## src/rtl/spi_master.sv

```systemverilog
// ============================================================================
// Module      : spi_master
// Description : Mode-0 SPI master; WIDTH-bit MSB-first transfers, CLKDIV clk
//               cycles per SCLK half-period, lead/trail select guard times.
// Revision    : 1.0 - initial release
// ============================================================================
`default_nettype none

module spi_master #(
    parameter int WIDTH  = 8,
    parameter int CLKDIV = 4
) (
    input  logic             clk,
    input  logic             rst_n,
    input  logic             start,
    input  logic [WIDTH-1:0] tx_data,
    output logic             busy,
    output logic             done,
    output logic [WIDTH-1:0] rx_data,
    output logic             sclk,
    output logic             cs_n,
    output logic             mosi,
    input  logic             miso
);

    localparam int c_cw = $clog2(CLKDIV + 1);
    localparam int c_bw = $clog2(WIDTH + 1);
    localparam logic [c_cw-1:0] c_cnt_load = c_cw'(CLKDIV - 1);
    localparam logic [c_bw-1:0] c_last_bit = c_bw'(WIDTH - 1);

    typedef enum logic [2:0] {
        S_IDLE  = 3'd0,
        S_LEAD  = 3'd1,
        S_LOW   = 3'd2,
        S_HIGH  = 3'd3,
        S_TRAIL = 3'd4
    } state_t;

    state_t           r_state;
    logic [c_cw-1:0]  r_cnt;
    logic [c_bw-1:0]  r_bits;
    logic [WIDTH-1:0] r_tx_sh;
    logic [WIDTH-1:0] r_rx_sh;
    logic [WIDTH-1:0] r_rx_data;
    logic             r_busy;
    logic             r_done;
    logic             r_sclk;
    logic             r_cs_n;
    logic             r_mosi;

    logic [WIDTH-1:0] w_tx_next;
    logic [WIDTH-1:0] w_rx_next;
    logic             w_cnt_zero;

    // Concatenate-then-truncate keeps both shifts legal even for WIDTH=1.
    assign w_tx_next  = WIDTH'({r_tx_sh, 1'b0});
    assign w_rx_next  = WIDTH'({r_rx_sh, miso});
    assign w_cnt_zero = (r_cnt == '0);

    always_ff @(posedge clk or negedge rst_n) begin
        if (!rst_n) begin
            r_state   <= S_IDLE;
            r_cnt     <= '0;
            r_bits    <= '0;
            r_tx_sh   <= '0;
            r_rx_sh   <= '0;
            r_rx_data <= '0;
            r_busy    <= 1'b0;
            r_done    <= 1'b0;
            r_sclk    <= 1'b0;
            r_cs_n    <= 1'b1;
            r_mosi    <= 1'b0;
        end else begin
            r_done <= 1'b0;
            case (r_state)
                S_IDLE: begin
                    if (start) begin
                        r_state <= S_LEAD;
                        r_tx_sh <= tx_data;
                        r_rx_sh <= '0;
                        r_cnt   <= c_cnt_load;
                        r_bits  <= '0;
                        r_busy  <= 1'b1;
                        r_cs_n  <= 1'b0;
                        r_sclk  <= 1'b0;
                        r_mosi  <= tx_data[WIDTH-1];
                    end
                end
                S_LEAD, S_LOW: begin
                    if (w_cnt_zero) begin
                        r_state <= S_HIGH;
                        r_cnt   <= c_cnt_load;
                        r_sclk  <= 1'b1;
                    end else begin
                        r_cnt <= r_cnt - 1'b1;
                    end
                end
                S_HIGH: begin
                    if (w_cnt_zero) begin
                        // Falling SCLK edge: sample miso, then present the next bit.
                        r_rx_sh <= w_rx_next;
                        r_bits  <= r_bits + 1'b1;
                        r_cnt   <= c_cnt_load;
                        r_sclk  <= 1'b0;
                        if (r_bits == c_last_bit) begin
                            r_state <= S_TRAIL;
                        end else begin
                            r_state <= S_LOW;
                            r_tx_sh <= w_tx_next;
                            r_mosi  <= w_tx_next[WIDTH-1];
                        end
                    end else begin
                        r_cnt <= r_cnt - 1'b1;
                    end
                end
                S_TRAIL: begin
                    if (w_cnt_zero) begin
                        r_state   <= S_IDLE;
                        r_rx_data <= r_rx_sh;
                        r_busy    <= 1'b0;
                        r_done    <= 1'b1;
                        r_cs_n    <= 1'b1;
                        r_mosi    <= 1'b0;
                    end else begin
                        r_cnt <= r_cnt - 1'b1;
                    end
                end
                default: begin
                    r_state <= S_IDLE;
                    r_busy  <= 1'b0;
                    r_cs_n  <= 1'b1;
                    r_sclk  <= 1'b0;
                    r_mosi  <= 1'b0;
                end
            endcase
        end
    end

    assign busy    = r_busy;
    assign done    = r_done;
    assign rx_data = r_rx_data;
    assign sclk    = r_sclk;
    assign cs_n    = r_cs_n;
    assign mosi    = r_mosi;

endmodule

`default_nettype wire

```

## config.mk

```make
export PLATFORM = ihp-sg13g2
export DESIGN_NAME = spi_master
export DESIGN_NICKNAME = d
export VERILOG_FILES = /design/src/rtl/spi_master.sv
export SDC_FILE = /design/constraint.sdc
export NUM_CORES = 1
export LEC_CHECK = 0
export CORE_UTILIZATION = 29
export CTS_CLUSTER_DIAMETER = 100
export CTS_CLUSTER_SIZE = 8
export DETAILED_ROUTE_END_ITERATION = 8
export DONT_BUFFER_PORTS = 1
export GPL_ROUTABILITY_DRIVEN = 1
export PLACE_DENSITY_LB_ADDON = 0.1
export SLEW_MARGIN = 30
export SYNTH_ARGS = -nofsm -noshare
export SYNTH_HDL_FRONTEND = slang
export SYNTH_SLANG_ARGS = --single-unit
```

## constraint.sdc

```tcl
create_clock -name clk -period 1.5 [get_ports clk]
set_input_delay 0.075 -clock clk [delete_from_list [all_inputs] [get_ports clk]]
set_output_delay 0.075 -clock clk [all_outputs]
set_load 0.02 [all_outputs]
```

==> flow_summary_export.csv, run 1 <==
group,metric,value,unit
run_status,status,"completed",
drt,drc,0,
finish,insertedDiodeCount,0,
sta,slew_headroom,89.9,%
global_routing,grt_pass1_wl,8870,µm
drt,via_per_inst,6.45,
finish,fin_area,0.00353,mm²
global_routing,metal3_usage,6.42,%
power,irDropWorstVdd,18.5,mV
drt,final_antenna_net_count,0,
flow_run,drv.max_cap_violation_count,0,
sta,finalSetupViolCount,0,
logic_synthesis,synth.most_common_cell,"dfrbpq_1",
global_routing,grt_overflow,0,
logic_synthesis,post_synth.cell_area_avg,19.1,µm²
critical_path,cp_data_arrival_time,1.29,ns
clock_network,cts_setup_buffers,0,
critical_path,endpoint_kind,"flip-flop",
drt,drt_iter0_drc,77,
logic_synthesis,synth_fp_nets,186,
logic_synthesis,synth_commonest_cells,"dfrbpq_1, mux2_1, o21ai_1, inv_1, nand3_1",
critical_path,start_kind,"flip-flop",
die,rows,27,
sta,post-route-period-util,78.5,%
clock_network,clk_pin_slew,0.04,ns
logic_synthesis,synth_xor_area_share,0.436,%
logic_synthesis,synth_comb_area_leader,"multiplexers",
power,power,3.23,mW
logic_synthesis,yosysTopAreaCellShare,55.9,%
global_routing,grt_pass1_vias,1343,
logic_synthesis,synth_seq_cells,38,
global_routing,antenna_found_initial,0,
critical_path,critical_path_peak_fanout,8,
die,nWellTaps,0,
place,port_buffers,0,
finish,area_delta_synth_final,6.16,%
clock_network,clockRootBuffer,"buf_4",
finish,layout.nets,208,
place,dpl_cell_area,0.00328,mm²
drt,route.metal4.wl,116,µm
drt,wl_per_cell,28.7,µm
finish,final_util,32.5,%
logic_synthesis,muxShareOfSynthArea,13.1,%
logic_synthesis,synth_compound_area_share,10.7,%
global_routing,grt_max_degree,39,
logic_synthesis,ys_top_cells_by_area,"dfrbpq_1, mux2_1, o21ai_1",
die,initial_utilization,30.6,%
drt,wl_metal3,2460,µm
logic_synthesis,ys_types,28,
drt,drt_wl_total,5620,µm
clock_network,cts_num_sinks,38,
sta,totalNegativeSetupSlack,0,ns
logic_synthesis,yosysSeqAreaShare,55.9,%
finish,multiInputGateArea,0.00124,mm²
global_routing,gr-usage-all-layers,4.09,%
drt,dr_total_vias,1264,
die,io_pins,25,
place,hpwl,3800,µm
logic_synthesis,yosys_warnings,1,
sta,whs,0.0573,ns
power,p_leak,474,nW
global_routing,grtUsagemetal4,0.138,%
logic_synthesis,synthSimpleGateAreaFrac,12.9,%
clock_network,cts_tree,"built",
logic_synthesis,syn_area,0.00333,mm²
worst_hold_path,min_path_type,"input port to flip-flop",
global_routing,metal2_usage,10.3,%
die,die_h,142,µm
clock_network,numCtsBuffers,9,
clock_network,hold_buffers,4,
die,die_w,142,µm
sta,fmax,850,MHz
drt,first_pass_iters,4,
finish,seq_area,0.00186,mm²
die,die-area,0.0202,mm²
sta,fin_crit,1.18,ns
sta,finalHoldViolations,0,
logic_synthesis,yosysTopAreaCell,"dfrbpq_1",
sta,worst_slew_pin_slew,0.252,ns
sta,final-max-slew-violation-count,0,
clock_network,clockBufferDepth,2,
sta,drv_fanout,0,
clock_network,clock_latency,0.22,ns
sta,rsz0062_at_grt,"false",
critical_path,path_class,"flip-flop to flip-flop",
clock_network,htree_levels,3,
clock_network,cts.repair.resized,0,
logic_synthesis,ys.flop_type,"dfrbpq_1",
drt,drt-metal2-wl,3050,µm
place,place_congestion,0.456,
finish,drive_gt1_share,6.12,%
global_routing,busiest_layer,"Metal2",
logic_synthesis,netlist_instances,174,
finish,n_fill_cell,711,
power,power.density,914,mW/mm²
critical_path,crit_required,1.61,ns
sta,clock_skew,0.00400,ns
die,core,0.0109,mm²
==> stage by stage <==
step                      worst slack [ns]  std cells
after floorplan                      0.417        174
after global placement               0.319        175
after detailed placement             0.325        175
after CTS                            0.124        190
after global routing                 0.159        196
final                                0.323        196
==> layer usage <==
layer | part of all wire [%] | vias up
Metal5 | 0 | -
Metal4 | 2.1 | 0
Metal3 | 44 | 15
Metal2 | 54 | 572
Metal1 | - | 677
==> state kept, by name, indices dropped and copies added, names as in the netlist <==
signal   cells
rx_data      8
done         1
mosi         1
r_tx_sh      7
busy         1
r_state      3
r_rx_sh      8
cs_n         1
r_cnt        3
r_bits       4
sclk         1
==> area by class of cell <==
cell class	count	area share [%]
clock buffer	9	3.70
clock inverter	2	0.308
inverter	17	2.62
multi-input combinational	107	35.0
sequential	38	52.7
timing repair buffer	23	5.75
==> report_power, final <==
group	internal, mW	switching [mW]
Combinational	0.392	0.398
Sequential	1.80	0.181
Clock	0.224	0.235
==> worst max-delay path: stages, from the launching register on <==
cell and delay, ns:
dfrbpq_1 0.25, or3_1 0.22, or2_1 0.17, a21oi_2 0.21, mux2_1 0.21
==> placed cells by master (no fill, tap or decap), drive strengths merged <==
cell type    Yosys  layout
dfrbpq          38      38
buf             12      28
mux2            24      24
o21ai           20      20
inv             17      19
nand3           14      14
nor2             9       9
nand2            7       7
nor3             5       5
a21oi            5       5
a22oi            4       4
dlygate4sd3      0       4
a21o             3       3
a221oi           3       3
or2              2       2
nand2b           2       2
or3              2       2
nand4            2       2
nor4             1       1
and3             1       1
nand3b           1       1
nor2b            1       1
xnor2            1       1
==> cells by family after synthesis <==
logic type,after synthesis
simple gates,47
flops,38
xor+xnor,1
mux,24
buf+inv,29
compound gates,35
==> path summary, 6_finish.rpt <==
path / startpoint / endpoint / cells after the start / slack (ns)
setup / recovery: r_cnt[0] / r_tx_sh[6] / 4 / 0.32
hold reg to reg: r_rx_sh[7] / r_rx_sh[7] / 2 / 0.29
max in group asynchronous: rst_n / r_rx_sh[5] / 4 / 0.49
min in group asynchronous: rst_n / r_bits[3] / 2 / 0.54
setup reg to reg: r_cnt[0] / r_tx_sh[6] / 4 / 0.32
hold / removal: tx_data[1] / r_tx_sh[1] / 3 / 0.06
Power figures use the tool's default switching activity.
==> run 2, diff against run 1 <==
clock period = 1.2 ns   (was 1.5 ns; I/O delays follow)
==> flow_summary_export.csv, run 2 (synthesis results as in run 1) <==
group,metric,value,unit
run_status,status,"finished, violations left",
run_status,violations,"max-fanout violations",
sta,rsz0062_at_grt,"false",
die,die_w,142,µm
global_routing,grt_max_degree,39,
die,rows,27,
drt,wl_per_cell,27.6,µm
sta,slew_headroom,91.6,%
critical_path,crit_family,"simple AND/OR/NAND/NOR gates",
critical_path,crit_required,1.31,ns
critical_path,critical_path_depth,4,
clock_network,clk_pin_slew,0.05,ns
place,dpl_cell_area,0.00332,mm²
critical_path,path_class,"flip-flop to flip-flop",
clock_network,cts_num_sinks,38,
drt,final_antenna_net_count,0,
sta,finalHoldViolations,0,
global_routing,antenna_found_initial,0,
global_routing,grt_pass1_wl,8740,µm
clock_network,clockRootBuffer,"buf_4",
sta,totalNegativeSetupSlack,0,ns
critical_path,endpoint_kind,"flip-flop",
sta,whs,0.0421,ns
place,port_buffers,0,
worst_hold_path,min_path_type,"input port to async pin",
clock_network,htree_levels,3,
sta,drv_fanout,1,
place,place_worst_setup_slack,0.102,ns
finish,n_fill_cell,713,
sta,final-max-slew-violation-count,0,
power,irDropWorstVdd,6.11,mV
place,hpwl,3760,µm
drt,first_pass_iters,4,
sta,fin_crit,1.11,ns
critical_path,start_kind,"flip-flop",
critical_path,slowest_stage,"dfrbpq_1",
global_routing,gr-usage-all-layers,4.03,%
sta,finalSetupViolCount,0,
finish,finalNonFillerCells,194,
power,power,4.04,mW
clock_network,clockBufferDepth,2,
finish,insertedDiodeCount,0,
clock_network,numCtsBuffers,9,
finish,layout_common_cells,"dfrbpq_1, mux2_1, o21ai_1, inv_1, buf_1",
die,die-area,0.0202,mm²
flow_run,drv.max_cap_violation_count,0,
finish,layout_commonest_cell,"dfrbpq_1",
critical_path,crit_chain,"or3_1 > or2_1 > a21oi_2 > mux2_1",
drt,drt_iter0_drc,97,
finish,final_util,32.7,%
sta,fin_ws,0.0921,ns
sta,post-route-period-util,92.3,%
sta,worst_slew_pin_slew,0.212,ns
drt,drc,0,
die,core,0.0109,mm²
clock_network,cts.repair.resized,0,
die,nWellTaps,0,
finish,seq_area,0.00186,mm²
die,initial_utilization,30.6,%
critical_path,critical_path_peak_fanout,7,
power,power.density,1140,mW/mm²
sta,clock_skew,0.00821,ns
power,p_leak,473,nW
critical_path,crit_buf_inv,0,
critical_path,cp_data_arrival_time,1.22,ns
finish,drive_gt1_share,7.73,%
global_routing,grt_pass1_vias,1333,
finish,multiInputGateArea,0.00124,mm²
clock_network,cts_tree,"built",
drt,dr_total_vias,1241,
finish,fin_area,0.00355,mm²
die,die_h,142,µm
sta,fmax,903,MHz
critical_path,reg2regPathDepth,4,
place,place_congestion,0.455,
finish,layout.nets,206,
critical_path,crit_path_max_incr_delay,0.23,ns
finish,area_delta_synth_final,6.70,%
die,io_pins,25,
drt,drt_wl_total,5360,µm
clock_network,clock_latency,0.23,ns
global_routing,grt_overflow,0,
drt,via_per_inst,6.40,
place,placedCellCount,179,
## run 2: changes by cell type in the layout (fill, tap and decap cells not counted)
| cell | delta |
|---|---|
| buf_1 | -4 |
| buf_2 | +2 |
| buf_16 | +1 |
| dlygate4sd3_1 | -1 |
## run 2: power by group
group	switching, mW	internal [mW]	total, mW
registers	0.204	2.25	2.45
clock network	0.295	0.280	0.575
logic	0.511	0.503	1.01
## run 2: cell type report
class | count | share of cell area [%]
clock inverters | 2 | 0.306
flip-flops and latches | 38 | 52.4
repair buffers | 21 | 6.23
clock buffers | 9 | 3.68
inverters | 17 | 2.60
multi-input cells | 107 | 34.8
## run 2: path summary, 6_finish.rpt
path / endpoint / slack [ns] / startpoint
setup / recovery: r_tx_sh[1] / 0.09 / r_cnt[1]
setup reg to reg: r_tx_sh[1] / 0.09 / r_cnt[1]
max in group asynchronous: rx_data[6] / 1.12 / rst_n
hold reg to reg: r_rx_sh[7] / 0.29 / r_rx_sh[7]
hold / removal: r_cnt[2] / 0.04 / rst_n
min in group clk: r_cnt[0] / 0.05 / start
## run 2: routing by layer
metal / wire [µm] / vias up / GRT usage (%)
Metal2: 2910 / 557 / 10.0
Metal4: 41 / 0 / 0
Metal1: - / 678 / -
Metal5: 0 / - / 0
Metal3: 2410 / 6 / 6.51
## run 2: what timing repair did
action                     in CTS  in global routing
setup endpoints to repair       0                  0
hold buffers                    3                  1
setup buffers                   0                  0
hold endpoints to repair       42                 38
==> run 3, diff against run 2 <==
CTS_BUF_LIST = sg13g2_buf_8   (was default)
==> flow_summary_export.csv, run 3 (synthesis results as in run 1) <==
group,metric,value,unit
global_routing,grt_overflow,0,
power,p_leak,470,nW
clock_network,clockBufferDepth,2,
power,p_clk_share,20.3,%
power,internal_power,3.32,mW
die,die-area,0.0202,mm²
die,initial_utilization,30.6,%
sta,slew_headroom,79.9,%
power,swShare,24.0,%
place,place_congestion,0.455,
critical_path,start_kind,"flip-flop",
sta,rsz0062_at_grt,"false",
sta,clock_skew,0.00283,ns
die,nWellTaps,0,
critical_path,cp_data_arrival_time,1.14,ns
finish,insertedDiodeCount,0,
die,die_w,142,µm
place,place_worst_setup_slack,0.102,ns
drt,drt_wl_total,5810,µm
finish,drive_gt1_share,7.00,%
clock_network,clk_pin_slew,0.03,ns
clock_network,cts_setup_buffers,0,
die,die_h,142,µm
finish,layout_commonest_cell,"dfrbpq_1",
clock_network,cts_num_sinks,38,
drt,wl_per_cell,29.0,µm
power,p_seq_share,56.3,%
critical_path,crit_required,1.25,ns
clock_network,numCtsBuffers,9,
place,hpwl,3760,µm
power,irDropWorstVdd,9.39,mV
drt,dr.max_layer_used,"Metal4",
power,total_switching_power,1.05,mW
sta,final-max-slew-violation-count,0,
die,io_pins,25,
sta,finalHoldViolations,0,
power,power.density,1180,mW/mm²
sta,totalNegativeSetupSlack,0,ns
drt,final_antenna_net_count,0,
drt,route.metal4.wl,15,µm
drt,drt_iter0_drc,100,
sta,fin_ws,0.104,ns
finish,layout_common_cells,"dfrbpq_1, mux2_1, o21ai_1, inv_1, buf_1",
run_status,status,"finished, violations left",
clock_network,cts_tree,"built",
clock_network,hold_buffers,1,
sta,fin_crit,1.10,ns
critical_path,critical_path_peak_fanout,7,
finish,area_delta_synth_final,11.2,%
critical_path,path_class,"flip-flop to flip-flop",
place,port_buffers,0,
global_routing,gr-usage-all-layers,3.97,%
global_routing,grt_max_degree,39,
power,power,4.37,mW
global_routing,grt_pass1_wl,8670,µm
die,rows,27,
clock_network,cts.repair.resized,0,
drt,dr_total_vias,1256,
drt,drc,0,
critical_path,endpoint_kind,"flip-flop",
power,comb_power_share,23.4,%
clock_network,htree_levels,3,
run_status,violations,"max-fanout violations",
sta,fmax,912,MHz
global_routing,grt_pass1_vias,1320,
flow_run,drv.max_cap_violation_count,0,
sta,post-route-period-util,91.3,%
clock_network,clock_latency,0.17,ns
global_routing,antenna_found_initial,0,
sta,drv_fanout,1,
sta,finalSetupViolCount,0,
sta,worst_slew_pin_slew,0.503,ns
drt,drt-metal2-wl,3160,µm
drt,first_pass_iters,3,
finish,layout.nets,212,
worst_hold_path,min_path_type,"input port to flip-flop",
die,core,0.0109,mm²
drt,wl_metal3,2630,µm
drt,via_per_inst,6.28,
clock_network,clockRootBuffer,"buf_8",
run 3: cell types whose count changed in the layout (fill, tap and decap cells not counted):
cell / previous run / this run
buf_4: 9 / 0
buf_8: 0 / 9
dlygate4sd3_1: 3 / 10
buf_16: 1 / 0
run 3: worst paths after layout:
check	startpoint	to	slack, ns	cells after the start
min	miso	r_rx_sh[0]	0.01	2
max reg2reg	r_cnt[1]	r_tx_sh[1]	0.10	4
min reg2reg	r_rx_sh[7]	r_rx_sh[7]	0.29	2
min in group asynchronous	rst_n	r_rx_sh[0]	0.36	1
max	r_cnt[1]	r_tx_sh[1]	0.10	4
max in group asynchronous	rst_n	done	0.34	1
run 3: power by group through the flow:
stage / registers [mW] / logic (mW) / clock network (mW)
floorplan: 2.41 / 0.924 / 0
global placement: 2.48 / 0.970 / 0
detailed placement: 2.48 / 0.996 / 0
CTS: 2.47 / 1.00 / 0.913
global route: 2.51 / 1.16 / 0.968
finish: 2.46 / 1.02 / 0.885
run 3: layout make-up:
cell class / instances / area [µm²]
fill: 694 / 7170
sequential: 38 / 1860
multi-input combinational: 107 / 1240
timing repair buffer: 27 / 290
clock buffer: 9 / 212
inverter: 17 / 92.5
clock inverter: 2 / 10.9
run 3: per-stage QoR:
stage / util (%) / instances / cell area, µm² / hold WS, ns
floorplan: - / 174 / 3330 / 0.157
global placement: 30.5 / 179 / 3320 / 0.169
detailed placement: 30.5 / 179 / 3320 / 0.170
CTS: 32.7 / 191 / 3560 / 0.00555
global route: 34.1 / 200 / 3700 / 0.000251
finish: 34.1 / 200 / 3700 / 0.0118
run 3: critical path, cell delays in order, from the launching register on:
cell and delay (ns):
dfrbpq_1 0.22, or3_1 0.21, or2_1 0.14, a21oi_2 0.19, mux2_1 0.21
run 3: metal layers:
layer / GRT usage (%) / up-vias
Metal3: 6.74 / 4
Metal2: 9.41 / 560
Metal1: - / 692
Metal4: 0 / 0
Metal5: 0 / -
